## config.mk

```make
export PLATFORM = ihp-sg13g2
export DESIGN_NAME = gate_vector_sequencer
export DESIGN_NICKNAME = d
export VERILOG_FILES = /design/src/rtl/gate_pkg.sv /design/src/rtl/gate_ref_model.sv /design/src/rtl/gate_vector_sequencer.sv
export SDC_FILE = /design/constraint.sdc
export NUM_CORES = 1
export LEC_CHECK = 0
export BUFFER_PORTS_ARGS = -buffer_cell sg13g2_buf_2
export CAP_MARGIN = 5
export CORE_MARGIN = 20
export CORE_UTILIZATION = 48
export CTS_CLUSTER_DIAMETER = 30
export CTS_CLUSTER_SIZE = 7
export DETAILED_ROUTE_END_ITERATION = 8
export PLACE_DENSITY = 0.76
export SYNTH_ARGS = -nofsm -noshare
export SYNTH_HDL_FRONTEND = slang
export SYNTH_HIERARCHICAL = 1
export SYNTH_SLANG_ARGS = --single-unit
```

## constraint.sdc

```tcl
create_clock -name clk -period 0.95 [get_ports clk]
set_input_delay 0.095 -clock clk [delete_from_list [all_inputs] [get_ports clk]]
set_output_delay 0.095 -clock clk [all_outputs]
set_load 0.005 [all_outputs]
```

## src/rtl/gate_pkg.sv

```systemverilog
// Shared constants, gate bit positions and FSM encoding for the gate vector sequencer.
package gate_pkg;

  localparam int GATE_N = 7;
  localparam int N_VEC  = 4;

  localparam int GATE_AND  = 0;
  localparam int GATE_OR   = 1;
  localparam int GATE_NOT  = 2;
  localparam int GATE_NAND = 3;
  localparam int GATE_NOR  = 4;
  localparam int GATE_XOR  = 5;
  localparam int GATE_XNOR = 6;

  typedef enum logic [1:0] {
    ST_IDLE   = 2'd0,
    ST_SETTLE = 2'd1,
    ST_CHECK  = 2'd2,
    ST_DONE   = 2'd3
  } state_t;

endpackage

```

## src/rtl/gate_ref_model.sv

```systemverilog
// Combinational golden model of the basic gate bank, bit order matches gate_res_i.
module gate_ref_model
  import gate_pkg::*;
(
  input  logic              i_a,
  input  logic              i_b,
  output logic [GATE_N-1:0] o_exp
);

  // Expected response of every gate for the current a/b pair
  always_comb begin
    o_exp            = '0;
    o_exp[GATE_AND]  = i_a & i_b;
    o_exp[GATE_OR]   = i_a | i_b;
    o_exp[GATE_NOT]  = ~i_a;
    o_exp[GATE_NAND] = ~(i_a & i_b);
    o_exp[GATE_NOR]  = ~(i_a | i_b);
    o_exp[GATE_XOR]  = i_a ^ i_b;
    o_exp[GATE_XNOR] = ~(i_a ^ i_b);
  end

endmodule

```

## src/rtl/gate_vector_sequencer.sv

```systemverilog
// Steps the gate bank through all four a/b vectors, scores the sampled outputs.
// Optional first-failure capture is built when FAIL_CAPTURE_EN is defined.
module gate_vector_sequencer
  import gate_pkg::*;
#(
  parameter int SETTLE_CYCLES = 2,
  parameter int CNT_W         = 4
)
(
  input  logic              clk,
  input  logic              rst_n,
  input  logic              start,
  output logic              a_o,
  output logic              b_o,
  input  logic [GATE_N-1:0] gate_res_i,
  output logic              busy,
  output logic              done,
  output logic              pass,
  output logic [2:0]        err_cnt,
  output logic [GATE_N-1:0] fail_mask,
  output logic [1:0]        first_fail_vec,
  output logic              first_fail_vld
);

  localparam logic [CNT_W-1:0] CNT_LOAD = CNT_W'(SETTLE_CYCLES - 1);
  localparam logic [1:0]       IDX_LAST = 2'(N_VEC - 1);

  state_t              r_state;
  logic [1:0]          r_idx;
  logic [CNT_W-1:0]    r_cnt;
  logic                r_a;
  logic                r_b;
  logic                r_busy;
  logic                r_done;
  logic                r_pass;
  logic [2:0]          r_err_cnt;
  logic [GATE_N-1:0]   r_fail_mask;
  logic [GATE_N-1:0]   w_exp;
  logic [GATE_N-1:0]   w_mism;
  logic                w_start_acc;
  logic                w_check;

  gate_ref_model u_ref (
    .i_a   (r_a),
    .i_b   (r_b),
    .o_exp (w_exp)
  );

  assign w_mism      = gate_res_i ^ w_exp;
  assign w_start_acc = (r_state == ST_IDLE) & start;
  assign w_check     = (r_state == ST_CHECK);

  // Sequencer FSM with settle counter and run score registers
  always_ff @(posedge clk or negedge rst_n) begin
    if (!rst_n) begin
      r_state     <= ST_IDLE;
      r_idx       <= 2'd0;
      r_cnt       <= '0;
      r_a         <= 1'b0;
      r_b         <= 1'b0;
      r_busy      <= 1'b0;
      r_done      <= 1'b0;
      r_pass      <= 1'b0;
      r_err_cnt   <= 3'd0;
      r_fail_mask <= '0;
    end else begin
      case (r_state)
        ST_IDLE: begin
          r_done <= 1'b0;
          if (start) begin
            r_err_cnt   <= 3'd0;
            r_fail_mask <= '0;
            r_pass      <= 1'b0;
            r_idx       <= 2'd0;
            r_a         <= 1'b0;
            r_b         <= 1'b0;
            r_cnt       <= CNT_LOAD;
            r_busy      <= 1'b1;
            r_state     <= ST_SETTLE;
          end else begin
            r_state <= ST_IDLE;
          end
        end
        ST_SETTLE: begin
          if (r_cnt == '0) begin
            r_state <= ST_CHECK;
          end else begin
            r_cnt <= r_cnt - {{(CNT_W-1){1'b0}}, 1'b1};
          end
        end
        ST_CHECK: begin
          r_fail_mask <= r_fail_mask | w_mism;
          if (|w_mism) begin
            r_err_cnt <= r_err_cnt + 3'd1;
          end else begin
            r_err_cnt <= r_err_cnt;
          end
          if (r_idx == IDX_LAST) begin
            r_state <= ST_DONE;
          end else begin
            r_idx      <= r_idx + 2'd1;
            {r_a, r_b} <= r_idx + 2'd1;
            r_cnt      <= CNT_LOAD;
            r_state    <= ST_SETTLE;
          end
        end
        ST_DONE: begin
          // err_cnt already includes the last vector's result here
          r_done  <= 1'b1;
          r_busy  <= 1'b0;
          r_pass  <= (r_err_cnt == 3'd0);
          r_state <= ST_IDLE;
        end
        default: begin
          r_state <= ST_IDLE;
        end
      endcase
    end
  end

`ifdef FAIL_CAPTURE_EN
  logic [1:0] r_ff_vec;
  logic       r_ff_vld;

  // Latch the index of the first failing vector of the run
  always_ff @(posedge clk or negedge rst_n) begin
    if (!rst_n) begin
      r_ff_vec <= 2'd0;
      r_ff_vld <= 1'b0;
    end else if (w_start_acc) begin
      r_ff_vec <= 2'd0;
      r_ff_vld <= 1'b0;
    end else if (w_check && (|w_mism) && !r_ff_vld) begin
      r_ff_vec <= r_idx;
      r_ff_vld <= 1'b1;
    end else begin
      r_ff_vec <= r_ff_vec;
      r_ff_vld <= r_ff_vld;
    end
  end

  assign first_fail_vec = r_ff_vec;
  assign first_fail_vld = r_ff_vld;
`else
  logic w_unused;
  assign w_unused       = w_start_acc ^ w_check;
  assign first_fail_vec = 2'd0;
  assign first_fail_vld = 1'b0;
`endif

  assign a_o       = r_a;
  assign b_o       = r_b;
  assign busy      = r_busy;
  assign done      = r_done;
  assign pass      = r_pass;
  assign err_cnt   = r_err_cnt;
  assign fail_mask = r_fail_mask;

endmodule

```

# Word level (Yosys, flattened, before mapping)
# Index checks and enable logic that the tools add are counted.
word_totals:
  register_bits: 23
  in_bits: 10
  out_inout_bits: 18
op_classes:
  addsub: 3
  n_bitwise: 9
  eq_ne: 9
  mux: 25
  n_reduce_logical: 12
op_table:
  columns: ["operator", "n"]
  rows:
  - ["case mux 7 bit (2 select lines)", 1]
  - ["two-way mux 4 bit", 3]
  - ["case mux 4 bit (3 select lines)", 1]
  - ["case mux 1 bit (2 select lines)", 5]
  - ["two-way mux 2 bit", 4]
  - ["!= test 2 bit (second input constant)", 4]
  - ["case mux 2 bit (4 select lines)", 1]
  - ["two-way mux 7 bit", 1]
  - ["bitwise OR 7 bit", 1]
  - ["OR reduction 7 bit", 1]
  - ["bitwise XOR 7 bit", 1]
  - ["== test 2 bit (second input constant)", 3]
  - ["two-way mux 3 bit", 2]
  - ["case mux 3 bit (2 select lines)", 1]
  - ["AND reduction 3 bit", 2]
  - ["two-way mux 1 bit", 5]
  - ["logical NOT 4 bit", 1]
  - ["inverter 1 bit", 4]
  - ["case mux 2 bit (2 select lines)", 1]
  - ["AND reduction 2 bit", 2]
  - ["AND reduction 4 bit", 1]
  - ["nonzero test 2 bit", 2]
  - ["subtractor 4 x 1 -> 4 bit (second input constant)", 1]
  - ["adder 3 x 1 -> 3 bit (second input constant)", 1]
  - ["other kinds (9)", 9]

# Longest topological paths before layout
# Gate-level depths: netlist of run 1.
depth:
  ltp_word: 6
  ltp_mapped: 6
  depth_no_buf: 6

# Modules after synthesis
# The synthesis of run 1 kept the hierarchy.
modules_own_cells:
  columns: ["module", "n_inst", "cells_per_inst", "area_per_inst_um2", "seq_area_each_um2"]
  rows:
  - ["gate_vector_sequencer", 1, 117, 1963.0, 1028.8]
  - ["gate_ref_model", 1, 7, 67.1, 0.0]

# Least setup slack after synthesis of run 1
# No wires, ideal clock.
synth_timing:
  kind: "register to register"
  startpoint: "register r_a, in the netlist a_o"
  endpoint: "register r_err_cnt[2], in the netlist err_cnt[2]"
  setup_time_ns: 0.119
  arrival_time_ns: 0.943
  stages_incl_launch_ff: 7
  path_buffers: 0
  setup_slack_ns: -0.112
  cell_sequence: "dfrbpq_1 -> xor2_1 -> xor2_1 -> nor4_2 -> and2_1 -> o21ai_1 -> a21o_1"
synth_between:
  elab_chain_len: 6
synth_rtl:
  columns: ["element", "line", "text"]
  rows:
  - ["start, declared", "gate_vector_sequencer.sv:31", "logic r_a;"]
  - ["start signal, assigned", "gate_vector_sequencer.sv:102", "{r_a, r_b} <= r_idx + 2'd1;"]
  - ["bitwise XOR 1 bit *", "gate_ref_model.sv:18", "o_exp[GATE_XOR] = i_a ^ i_b;"]
  - ["via w_exp[5]", "gate_vector_sequencer.sv:38", "logic [GATE_N-1:0] w_exp;"]
  - ["inverter 1 bit", "gate_ref_model.sv:19", "o_exp[GATE_XNOR] = ~(i_a ^ i_b);"]
  - ["bitwise XOR 7 bit *", "gate_vector_sequencer.sv:49", "assign w_mism = gate_res_i ^ w_exp;"]
  - ["OR reduction 7 bit *", "gate_vector_sequencer.sv:93", "if (|w_mism) begin"]
  - ["!= test 2 x 1 -> 1 bit (no source line) *", null, null]
  - ["AND reduction 3 bit (no source line) *", null, null]
  - ["end signal, assigned", "gate_vector_sequencer.sv:94", "r_err_cnt <= r_err_cnt + 3'd1;"]
  - ["end signal, assigned", "gate_vector_sequencer.sv:96", "r_err_cnt <= r_err_cnt;"]
  - ["end, declared", "gate_vector_sequencer.sv:36", "logic [2:0] r_err_cnt;"]
# Mark *: on every way through the listed nets, which the timed path passes. The rest lies on a longest branch.
# A chain may end at the register's enable or synchronous reset.

# Worst setup path in the final report of run 1
layout_timing:
  startpoint: "register r_b, in the netlist b_o"
  endpoint: "register r_err_cnt[2], in the netlist err_cnt[2]"
layout_between:
  elab_chain_len: 6
layout_rtl:
  columns: ["element", "line", "text"]
  rows:
  - ["start, declared", "gate_vector_sequencer.sv:32", "logic r_b;"]
  - ["start signal, assigned", "gate_vector_sequencer.sv:102", null]
  - ["bitwise XOR 1 bit", "gate_ref_model.sv:19", null]
  - ["inverter 1 bit", "gate_ref_model.sv:19", null]
  - ["via w_exp[6]", "gate_vector_sequencer.sv:38", null]
  - ["bitwise XOR 7 bit", "gate_vector_sequencer.sv:49", null]
  - ["OR reduction 7 bit", "gate_vector_sequencer.sv:93", null]
  - ["!= test 2 x 1 -> 1 bit (no source line)", null, null]
  - ["AND reduction 3 bit (no source line)", null, null]
# The timed path passes the listed nets, and every way through them passes these cells.

==> results.py, run 1 <==
metrics = {
    "placed_design": {
        "place_area_sq_um": 2371,
        "place.gp.congestion": 0.4954,
        "placement.io_buffers": 24,
        "placedCellCount": 166,
        "dp_hpwl_mm": 3.024,
    },
    "timing": {
        "post-route-period-util": 1.122,
        "fanout_violations": 0,
        "whs_ns": 0.1366,
        "setup_tns_ns": -0.3236,
        "post-route-worst-setup-slack_ns": -0.1157,
        "final-setup-viol-count": 3,
        "min_period_ns": 1.066,
        "worst_slew_pin_slew_ns": 0.2289,
        "maxSlewHeadroom": 0.9087,
        "final_max_slew_viol_count": 0,
        "fmax_ghz": 0.9384,
        "rsz0062_at_grt": "yes",
        "fin_skew_ns": 0.006641,
        "final-hold-violation-count": 0,
    },
    "route": {
        "vias_per_cell": 5.684,
        "vias": 989,
        "detail-route-antenna-nets": 0,
        "drt_iter0_drc": 61,
        "first_pass_iters": 4,
        "avgRoutedWirePerCell_um": 22.21,
        "drc": 0,
        "routed_wl_mm": 3.865,
    },
    "global_routing": {
        "grt_overflow": 0,
        "grt_pass1_wl_mm": 6.105,
        "grt_max_degree": 9,
        "grt_pass1_vias": 1022,
        "track_usage": 0.05272,
        "antenna_found_initial": 0,
    },
    "critical_path": {
        "max_stage_delay_ns": 0.24,
        "path_buf_inv": 0,
        "cp.arrival_ns": 1.16,
        "worst_setup_path_end_kind": "register",
        "path_max_fanout": 8,
        "setup.worst_path.start_class": "register",
        "slowest_stage": "dfrbpq_2",
        "required_ns": 1.04,
        "crit_type": "register to register",
        "crit_family": "simple AND/OR/NAND/NOR gates",
        "worstPathCellList": "xnor2_1, xor2_1, nor4_2, and2_1, o21ai_1, a21o_1",
    },
    "power": {
        "p_leak_uw": 0.1020,
        "p_per_area_nw_per_um2": 1240,
        "irDropWorstVdd_mv": 9.843,
        "swShare": 0.3040,
        "p_comb_frac": 0.353,
        "p_int_uw": 2139,
        "pwr-share-seq": 0.546,
        "clkPwrFrac": 0.101,
        "power_uw": 3074,
        "net-switching-power_uw": 934.4,
    },
    "cells_and_area": {
        "n_fill_cell": 208,
        "drive_gt1_frac": 0.2931,
        "postLayoutCellArea_sq_um": 2478,
        "nets": 183,
        "fin_cells": 174,
        "num_antenna_cells": 0,
        "areaGrowthSynthToFinish_pct": 22.07,
    },
    "floorplan": {
        "die_w_um": 105.0,
        "die_h_um": 105.0,
        "n_tap_cell": 0,
        "core_sq_um": 3919,
        "fp-row-count": 16,
        "start_util": 0.5181,
        "io_pins": 28,
        "design.die.area_sq_um": 11030,
    },
    "synth": {
        "ys_warn_count": 4,
        "syn_area_per_cell_sq_um": 16.37,
        "synthesis.area_sq_um": 2030,
        "netlist.area_leader.share": 0.5067,
        "synth_most_common_cell": "dfrbpq_1",
        "ys_types": 27,
        "ys_seq_area_frac": 0.5067,
        "synth_seq_cells": 21,
        "syn-instance-count": 124,
        "ys_top_cells_by_count": "21 x dfrbpq_1, 20 x a21oi_1, 12 x nor2_1, 12 x o21ai_1",
        "synth_top_cells_by_area": "dfrbpq_1 51%, a21oi_1 8.9%, xor2_1 5.7%, o21ai_1 5.4%, nor2_1 4.3%",
        "synth_ff_type": "dfrbpq_1",
        "yosys.area.top_type": "dfrbpq_1",
    },
    "outcome": {
        "violations": "setup timing",
        "status": "complete, but fails checks",
    },
    "clock_network": {
        "cts_tree": "built",
        "insertion_delay_ns": 0.20,
        "clock_sinks": 21,
        "htreeDepth": 2,
        "cts-root-buf": "buf_2",
        "clk_pin_slew_ns": 0.07,
        "hold_buffers": 0,
        "numCtsBuffers": 5,
        "clockBufferDepth": 2,
    },
    "min_path": {
        "holdCritPathClass": "input port to async pin",
    },
    "job": {
        "maxCapViolations": 0,
    },
}
-- placed cells by master (no fill, tap or decap), types with 2 or more instances in the layout --
cell type / instances
and2_1: 2
tielo: 3
a21oi_2: 3
a22oi_1: 5
inv_1: 9
a21oi_1: 17
a21o_1: 2
dfrbpq_1: 18
dfrbpq_2: 3
nor2b_1: 3
nor4_2: 2
nor2_2: 4
nor3_1: 2
buf_2: 34
xor2_1: 8
nor2_1: 8
or2_1: 3
buf_1: 16
o21ai_1: 12
nand2_1: 8
-- per-layer routing --
layer   up-vias  routed length (um)  part of all wire  GRT usage
Metal1      531                   -                 -          -
Metal2      439                2051              0.53     0.1346
Metal3       19                1714              0.44    0.08303
Metal4        0                  99             0.026          0
Metal5        -                   0                 0          0
-- flip-flops by register name, summed over array words and instances (netlist names) --
signal and flops:
b_o 1, pass 1, r_state 2, a_o 1, done 1, err_cnt 3
fail_mask 7, busy 1, r_cnt 4
-- power by group through the flow --
stage | Clock (uW) | Combinational [uW] | Sequential [uW]
after floorplan | 0 | 649 | 1680
after global placement | 0 | 994 | 1680
after detailed placement | 0 | 1020 | 1690
after CTS | 325 | 1030 | 1670
after global routing | 361 | 1220 | 1700
final | 311 | 1090 | 1680
-- what timing repair did --
action                                  4_1_cts  5_1_grt
gates resized for setup                       2       11
setup buffers                                 1        2
pin swaps                                     3        7
endpoints found under the setup margin        3       10
-- worst paths after layout --
| kind | startpoint | endpoint | slack (ns) | depth (start not counted) |
|---|---|---|---|---|
| hold reg to reg | r_cnt[1] | r_cnt[1] | 0.30 | 2 |
| setup / recovery | b_o | err_cnt[2] | -0.12 | 6 |
| min in group clk | start | busy | 0.14 | 3 |
| hold / removal | rst_n | pass | 0.14 | 1 |
| max in group asynchronous | rst_n | fail_mask[6] | 0.61 | 2 |
| setup reg to reg | b_o | err_cnt[2] | -0.12 | 6 |
-- cells by family (layout without fill, tap and decap cells) --
group,count (synthesis),after routing,synth area share
compound gates,40,40,0.1894
xor+xnor,9,9,0.06435
buf+inv,14,62,0.05362
flops,21,21,0.5067
mux,1,1,0.008937
other cells,1,3,0.003575
simple gates,38,38,0.1734
-- final cells by class --
type / instances / area, sq um / area share
multi-input combinational: 88 / 916.3 / 0.3697
clock buffer: 5 / 45.36 / 0.01830
timing repair buffer: 46 / 393.7 / 0.1589
clock inverter: 3 / 16.33 / 0.006589
inverter: 8 / 50.80 / 0.02050
sequential: 21 / 1034 / 0.4173
tie: 3 / 21.77 / 0.008785
-- through the flow --
| stage | setup WS (ns) | utilization |
|---|---|---|
| 6_report | -0.1157 | 0.6324 |
| 5_1_grt | -0.1844 | 0.6324 |
| 4_1_cts | -0.1065 | 0.6236 |
| 3_5_place_dp | -0.09514 | 0.6051 |
| 3_3_place_gp | -0.05478 | 0.6051 |
| 2_1_floorplan | -0.03227 | - |
Note: power is estimated with default switching activity, not from simulation.
==> run 2, diff against run 1 <==
--- a/config.mk
+++ b/config.mk
@@ -6,14 +6,12 @@
 export NUM_CORES = 1
 export LEC_CHECK = 0
 export BUFFER_PORTS_ARGS = -buffer_cell sg13g2_buf_2
-export CAP_MARGIN = 5
 export CORE_MARGIN = 20
-export CORE_UTILIZATION = 48
+export CORE_UTILIZATION = 49
 export CTS_CLUSTER_DIAMETER = 30
 export CTS_CLUSTER_SIZE = 7
 export DETAILED_ROUTE_END_ITERATION = 8
 export PLACE_DENSITY = 0.76
 export SYNTH_ARGS = -nofsm -noshare
 export SYNTH_HDL_FRONTEND = slang
-export SYNTH_HIERARCHICAL = 1
 export SYNTH_SLANG_ARGS = --single-unit
==> results.py, run 2 <==
metrics = {
    "outcome": {
        "status": "complete, but fails checks",
        "violations": "setup timing",
    },
    "clock_network": {
        "hold_buffers": 0,
        "insertion_delay_ns": 0.20,
        "clock_sinks": 21,
        "cts_tree": "built",
        "clockBufferDepth": 2,
        "htreeDepth": 2,
        "numCtsBuffers": 5,
        "clk_pin_slew_ns": 0.07,
        "cts-root-buf": "buf_2",
    },
    "timing": {
        "final_max_slew_viol_count": 0,
        "worst_slew_pin_slew_ns": 0.3195,
        "final-hold-violation-count": 0,
        "fanout_violations": 0,
        "fmax_ghz": 0.9189,
        "post-route-period-util": 1.146,
        "maxSlewHeadroom": 0.8726,
        "final-setup-viol-count": 3,
        "fin_skew_ns": 0.01144,
        "rsz0062_at_grt": "yes",
        "min_period_ns": 1.088,
        "post-route-worst-setup-slack_ns": -0.1382,
    },
    "cells_and_area": {
        "largest_reg_flops": 7,
        "postLayoutCellArea_sq_um": 2667,
        "num_antenna_cells": 0,
        "mostFrequentLayoutCells": "43 x buf_2, 22 x inv_1, 20 x buf_1",
        "drive_gt1_frac": 0.2723,
        "n_fill_cell": 241,
        "areaGrowthSynthToFinish_pct": 21.39,
        "fin_cells": 202,
        "nets": 211,
        "final_common_cell": "buf_2",
    },
    "global_routing": {
        "grt_overflow": 0,
        "grt_pass1_vias": 1088,
        "track_usage": 0.05588,
        "antenna_found_initial": 0,
        "grt_max_degree": 9,
        "grt_pass1_wl_mm": 6.818,
    },
    "route": {
        "wl_metal4_um": 126,
        "first_pass_iters": 4,
        "drc": 0,
        "wl_metal3_mm": 1.652,
        "detail-route-antenna-nets": 0,
        "drt_iter0_drc": 68,
        "avgRoutedWirePerCell_um": 21.03,
        "wirelength_metal2_mm": 2.460,
        "vias_per_cell": 5.668,
        "vias": 1145,
        "routed_wl_mm": 4.249,
    },
    "synth": {
        "synth_top_cells_by_area": "dfrbpq_1 47%, o21ai_1 5.8%, xnor2_1 5.3%, a21o_1 5.2%, inv_1 4.7%",
        "syn-instance-count": 142,
        "yosys.area.top_type": "dfrbpq_1",
        "synth_seq_cells": 21,
        "ys_seq_area_frac": 0.4682,
        "syn_area_per_cell_sq_um": 15.47,
        "ys_warn_count": 1,
        "netlist.area_leader.share": 0.4682,
        "ys_types": 26,
        "synth_most_common_cell": "dfrbpq_1",
        "synth_ff_type": "dfrbpq_1",
        "ys_top_cells_by_count": "21 x dfrbpq_1, 19 x inv_1, 14 x o21ai_1",
        "synthesis.area_sq_um": 2197,
    },
    "placed_design": {
        "place_area_sq_um": 2531,
        "place.gp.congestion": 0.5101,
        "dp_hpwl_mm": 3.419,
        "placement.io_buffers": 24,
        "placedCellCount": 191,
    },
    "power": {
        "clkPwrFrac": 0.095,
        "pwr-share-seq": 0.520,
        "p_int_uw": 2293,
        "p_comb_frac": 0.385,
        "net-switching-power_uw": 981.4,
        "swShare": 0.2997,
        "p_leak_uw": 0.1143,
        "irDropWorstVdd_mv": 9.157,
        "p_per_area_nw_per_um2": 1228,
    },
    "critical_path": {
        "path_max_fanout": 4,
        "worst_setup_path_end_kind": "register",
        "rrSetupSlack_ns": -0.14,
        "worstPathCellList": "xnor2_1, or4_1, a21o_2, a221oi_1, a21o_1",
        "setup.worst_path.start_class": "register",
        "required_ns": 1.04,
        "cp.arrival_ns": 1.18,
        "slowest_stage": "dfrbpq_2",
        "max_stage_delay_ns": 0.21,
        "crit_type": "register to register",
    },
    "floorplan": {
        "fp-row-count": 17,
        "start_util": 0.5125,
        "core_sq_um": 4287,
        "n_tap_cell": 0,
        "die_h_um": 107.0,
        "io_pins": 28,
        "die_w_um": 107.0,
        "design.die.area_sq_um": 11440,
    },
    "job": {
        "maxCapViolations": 0,
    },
    "min_path": {
        "holdCritPathClass": "input port to async pin",
    },
}
[run 2: cell count changes in the layout (fill, tap and decap cells not counted), moves of 3 or more]
cell,before,now
buf_1,16,20
xor2_1,8,1
nand4_1,0,3
inv_1,9,22
xnor2_1,1,8
nor3_1,2,7
a21oi_1,17,6
a221oi_1,0,3
nand2_2,0,3
buf_2,34,43
nor2_2,4,0
a21o_1,2,8
[run 2: worst paths after layout]
path,startpoint,to,cells after the start
worst max register to register,b_o,err_cnt[0],5
worst max-delay path,b_o,err_cnt[0],5
max in group asynchronous,rst_n,err_cnt[2],2
min in group clk,gate_res_i[5],fail_mask[5],3
worst min-delay path,rst_n,r_state[0],1
worst min register to register,fail_mask[6],fail_mask[6],2
[run 2: worst max-delay path, delay by kind of cell, from the launching register on]
| family | cells | cell delay [ns] |
|---|---|---|
| flip-flops | 1 | 0.21 |
| AND/OR/NAND/NOR | 1 | 0.17 |
| XOR/XNOR | 1 | 0.12 |
| AO/OA/AOI/OAI | 3 | 0.47 |
[run 2: cell type report]
cell class	instances	area, sq um	area share
tie	3	21.77	0.008163
clock buffer	5	45.36	0.01701
multi-input combinational	93	954.4	0.3578
inverter	19	103.4	0.03878
timing repair buffer	58	489.9	0.1837
sequential	21	1036	0.3884
clock inverter	3	16.33	0.006122
[run 2: stage by stage]
step,utilization,hold slack [ns],power (uW),setup slack (ns),setup TNS [ns]
finish,0.6221,0.1349,3274,-0.1382,-0.3765
global route,0.6221,0.1304,3491,-0.1667,-0.5531
CTS,0.6128,0.1317,3242,-0.1288,-0.3735
detailed placement,0.5904,0.2775,2897,-0.1700,-0.4549
global placement,0.5904,0.2725,2836,-0.05355,-0.1585
floorplan,-,0.1920,2526,-0.1554,-0.4661
[run 2: power by group through the flow]
stage	logic [uW]	clock network [uW]	registers [uW]
floorplan	814	0	1710
global placement	1120	0	1710
detailed placement	1170	0	1730
CTS	1220	317	1700
global route	1410	352	1730
finish	1260	311	1700
[run 2: per-layer routing]
| metal | vias up | GRT usage | part of all wire |
|---|---|---|---|
| Metal1 | 600 | - | - |
| Metal2 | 507 | 0.1611 | 0.58 |
| Metal3 | 32 | 0.07413 | 0.39 |
| Metal4 | 6 | 0 | 0.030 |
| Metal5 | - | 0 | 0.0026 |
[run 2: cells by family after synthesis]
family / after synthesis / share of synthesized area
and+or+nand+nor: 48 / 0.1866
other: 1 / 0.003303
DFF: 21 / 0.4682
buffers and inverters: 27 / 0.1090
xor gates and xnor gates: 9 / 0.05946
AOI/OAI and AO/OA: 36 / 0.1734
[run 2: repair_timing]
| item | in CTS | in global routing |
|---|---|---|
| setup buffers | 2 | 2 |
| hold endpoints to repair | 0 | 0 |
| gates resized for setup | 7 | 10 |
| pin swaps | 4 | 8 |
| cloned | 0 | 0 |
| endpoints found under the setup margin | 5 | 14 |
==> run 3, diff against run 2 <==
--- a/config.mk
+++ b/config.mk
@@ -12,6 +12,7 @@
 export CTS_CLUSTER_SIZE = 7
 export DETAILED_ROUTE_END_ITERATION = 8
 export PLACE_DENSITY = 0.76
+export SETUP_SLACK_MARGIN = 0.15
 export SYNTH_ARGS = -nofsm -noshare
 export SYNTH_HDL_FRONTEND = slang
 export SYNTH_SLANG_ARGS = --single-unit
==> constraint.sdc (replaced) <==
create_clock -name clk -period 0.95 [get_ports clk]
set_input_delay 0.0475 -clock clk [delete_from_list [all_inputs] [get_ports clk]]
set_output_delay 0.0475 -clock clk [all_outputs]
set_load 0.005 [all_outputs]
==> results.py, run 3 (synthesized netlist as in run 2, its figures left out) <==
metrics = {
    "timing": {
        "post-route-period-util": 1.149,
        "worst_slew_pin_slew_ns": 0.2229,
        "fanout_violations": 0,
        "final_max_slew_viol_count": 0,
        "post-route-worst-setup-slack_ns": -0.1419,
        "maxSlewHeadroom": 0.9111,
        "final-setup-viol-count": 3,
        "fin_skew_ns": 0.01705,
        "final-hold-violation-count": 0,
        "rsz0062_at_grt": "yes",
        "fmax_ghz": 0.9158,
        "min_period_ns": 1.092,
    },
    "placed_design": {
        "placedCellCount": 189,
        "place.gp.congestion": 0.5031,
        "placement.io_buffers": 24,
        "dp_hpwl_mm": 3.218,
    },
    "power": {
        "net-switching-power_uw": 1089,
        "pwr-share-seq": 0.470,
        "p_leak_uw": 0.1018,
        "p_comb_frac": 0.443,
        "swShare": 0.2989,
        "p_int_uw": 2555,
        "irDropWorstVdd_mv": 10.22,
        "p_per_area_nw_per_um2": 1274,
        "clkPwrFrac": 0.086,
        "power_uw": 3645,
    },
    "route": {
        "detail-route-antenna-nets": 0,
        "vias": 1160,
        "routed_wl_mm": 4.390,
        "drt_iter0_drc": 62,
        "first_pass_iters": 4,
        "drc": 0,
        "avgRoutedWirePerCell_um": 21.00,
        "vias_per_cell": 5.550,
    },
    "global_routing": {
        "grt_overflow": 0,
        "grt_max_degree": 9,
        "grt_pass1_wl_mm": 7.005,
        "antenna_found_initial": 0,
        "track_usage": 0.05579,
        "grt_pass1_vias": 1222,
    },
    "critical_path": {
        "path_buf_inv": 0,
        "worstPathCellList": "xnor2_1, or4_1, a21o_1, a221oi_1, a21o_1",
        "cp.arrival_ns": 1.17,
        "crit_type": "register to register",
        "slowest_stage": "dfrbpq_2",
        "crit_family": "compound AO/OA/AOI/OAI gates",
        "required_ns": 1.03,
        "critPathMostFrequentCell": "a21o_1",
        "max_stage_delay_ns": 0.23,
        "worst_setup_path_end_kind": "register",
        "setup.worst_path.start_class": "register",
        "path_max_fanout": 5,
    },
    "clock_network": {
        "hold_buffers": 0,
        "numCtsBuffers": 5,
        "clock_sinks": 21,
        "cts_tree": "built",
        "clk_pin_slew_ns": 0.08,
        "cts-root-buf": "buf_2",
        "clockBufferDepth": 2,
        "htreeDepth": 2,
        "insertion_delay_ns": 0.20,
    },
    "floorplan": {
        "n_tap_cell": 0,
        "fp-row-count": 17,
        "core_sq_um": 4287,
        "die_w_um": 107.0,
        "io_pins": 28,
        "start_util": 0.5125,
        "die_h_um": 107.0,
        "design.die.area_sq_um": 11440,
    },
    "job": {
        "maxCapViolations": 0,
    },
    "cells_and_area": {
        "final_common_cell": "buf_2",
        "num_antenna_cells": 0,
        "nets": 218,
        "final_util": 0.6674,
        "n_fill_cell": 239,
        "fin_cells": 209,
        "areaGrowthSynthToFinish_pct": 30.22,
        "largest_reg_flops": 7,
        "mostFrequentLayoutCells": "42 x buf_2, 22 x buf_1, 19 x inv_1",
        "drive_gt1_frac": 0.3110,
    },
    "outcome": {
        "status": "complete, but fails checks",
        "violations": "setup timing",
    },
    "min_path": {
        "holdCritPathClass": "input port to async pin",
    },
}
-- run 3: power groups by stage --
stage | clock [uW] | sequential, uW | combinational [uW]
global route | 358 | 1730 | 1780
CTS | 322 | 1710 | 1480
detailed placement | 0 | 1730 | 1150
global placement | 0 | 1720 | 1120
floorplan | 0 | 1720 | 818
finish | 315 | 1710 | 1620
-- run 3: per-layer routing --
layer / vias to the layer above / routed length [um] / track usage
Metal1: 616 / - / -
Metal2: 511 / 2476 / 0.1492
Metal3: 33 / 1741 / 0.08099
Metal4: 0 / 172 / 0.002188
Metal5: - / 0 / 0
-- run 3: path summary, 6_finish.rpt --
path / from / endpoint / slack, ns / cells after the start
max in group asynchronous: rst_n / fail_mask[2] / 0.58 / 2
min reg2reg: fail_mask[5] / fail_mask[5] / 0.30 / 2
min in group clk: gate_res_i[3] / fail_mask[3] / 0.08 / 3
max reg2reg: b_o / err_cnt[0] / -0.14 / 5
min: rst_n / r_cnt[3] / 0.08 / 1
max: b_o / err_cnt[0] / -0.14 / 5
-- run 3: timing repair --
item                       4_1_cts  5_1_grt
setup endpoints to repair       18       18
resized for setup               26       10
pin swaps                        8       16
setup buffers                    7        5
-- run 3: through the flow --
| step | hold WS (ns) | TNS [ns] | cell area (sq um) | setup slack [ns] |
|---|---|---|---|---|
| finish | 0.08101 | -0.3955 | 2861 | -0.1419 |
| global route | 0.07065 | -0.7076 | 2861 | -0.2300 |
| CTS | 0.07785 | -0.3058 | 2771 | -0.1077 |
| detailed placement | 0.2846 | -0.3585 | 2522 | -0.1220 |
| global placement | 0.2725 | -0.2111 | 2522 | -0.07076 |
| floorplan | 0.1445 | -0.4611 | 2228 | -0.1537 |
-- run 3: cell type report --
type,count,area [sq um],share of cell area
clock buffer,5,45.36,0.01585
inverter,19,119.8,0.04185
sequential,21,1036,0.3621
multi-input combinational,93,963.4,0.3367
clock inverter,3,16.33,0.005707
tie,3,21.77,0.007609
timing repair buffer,65,658.6,0.2302
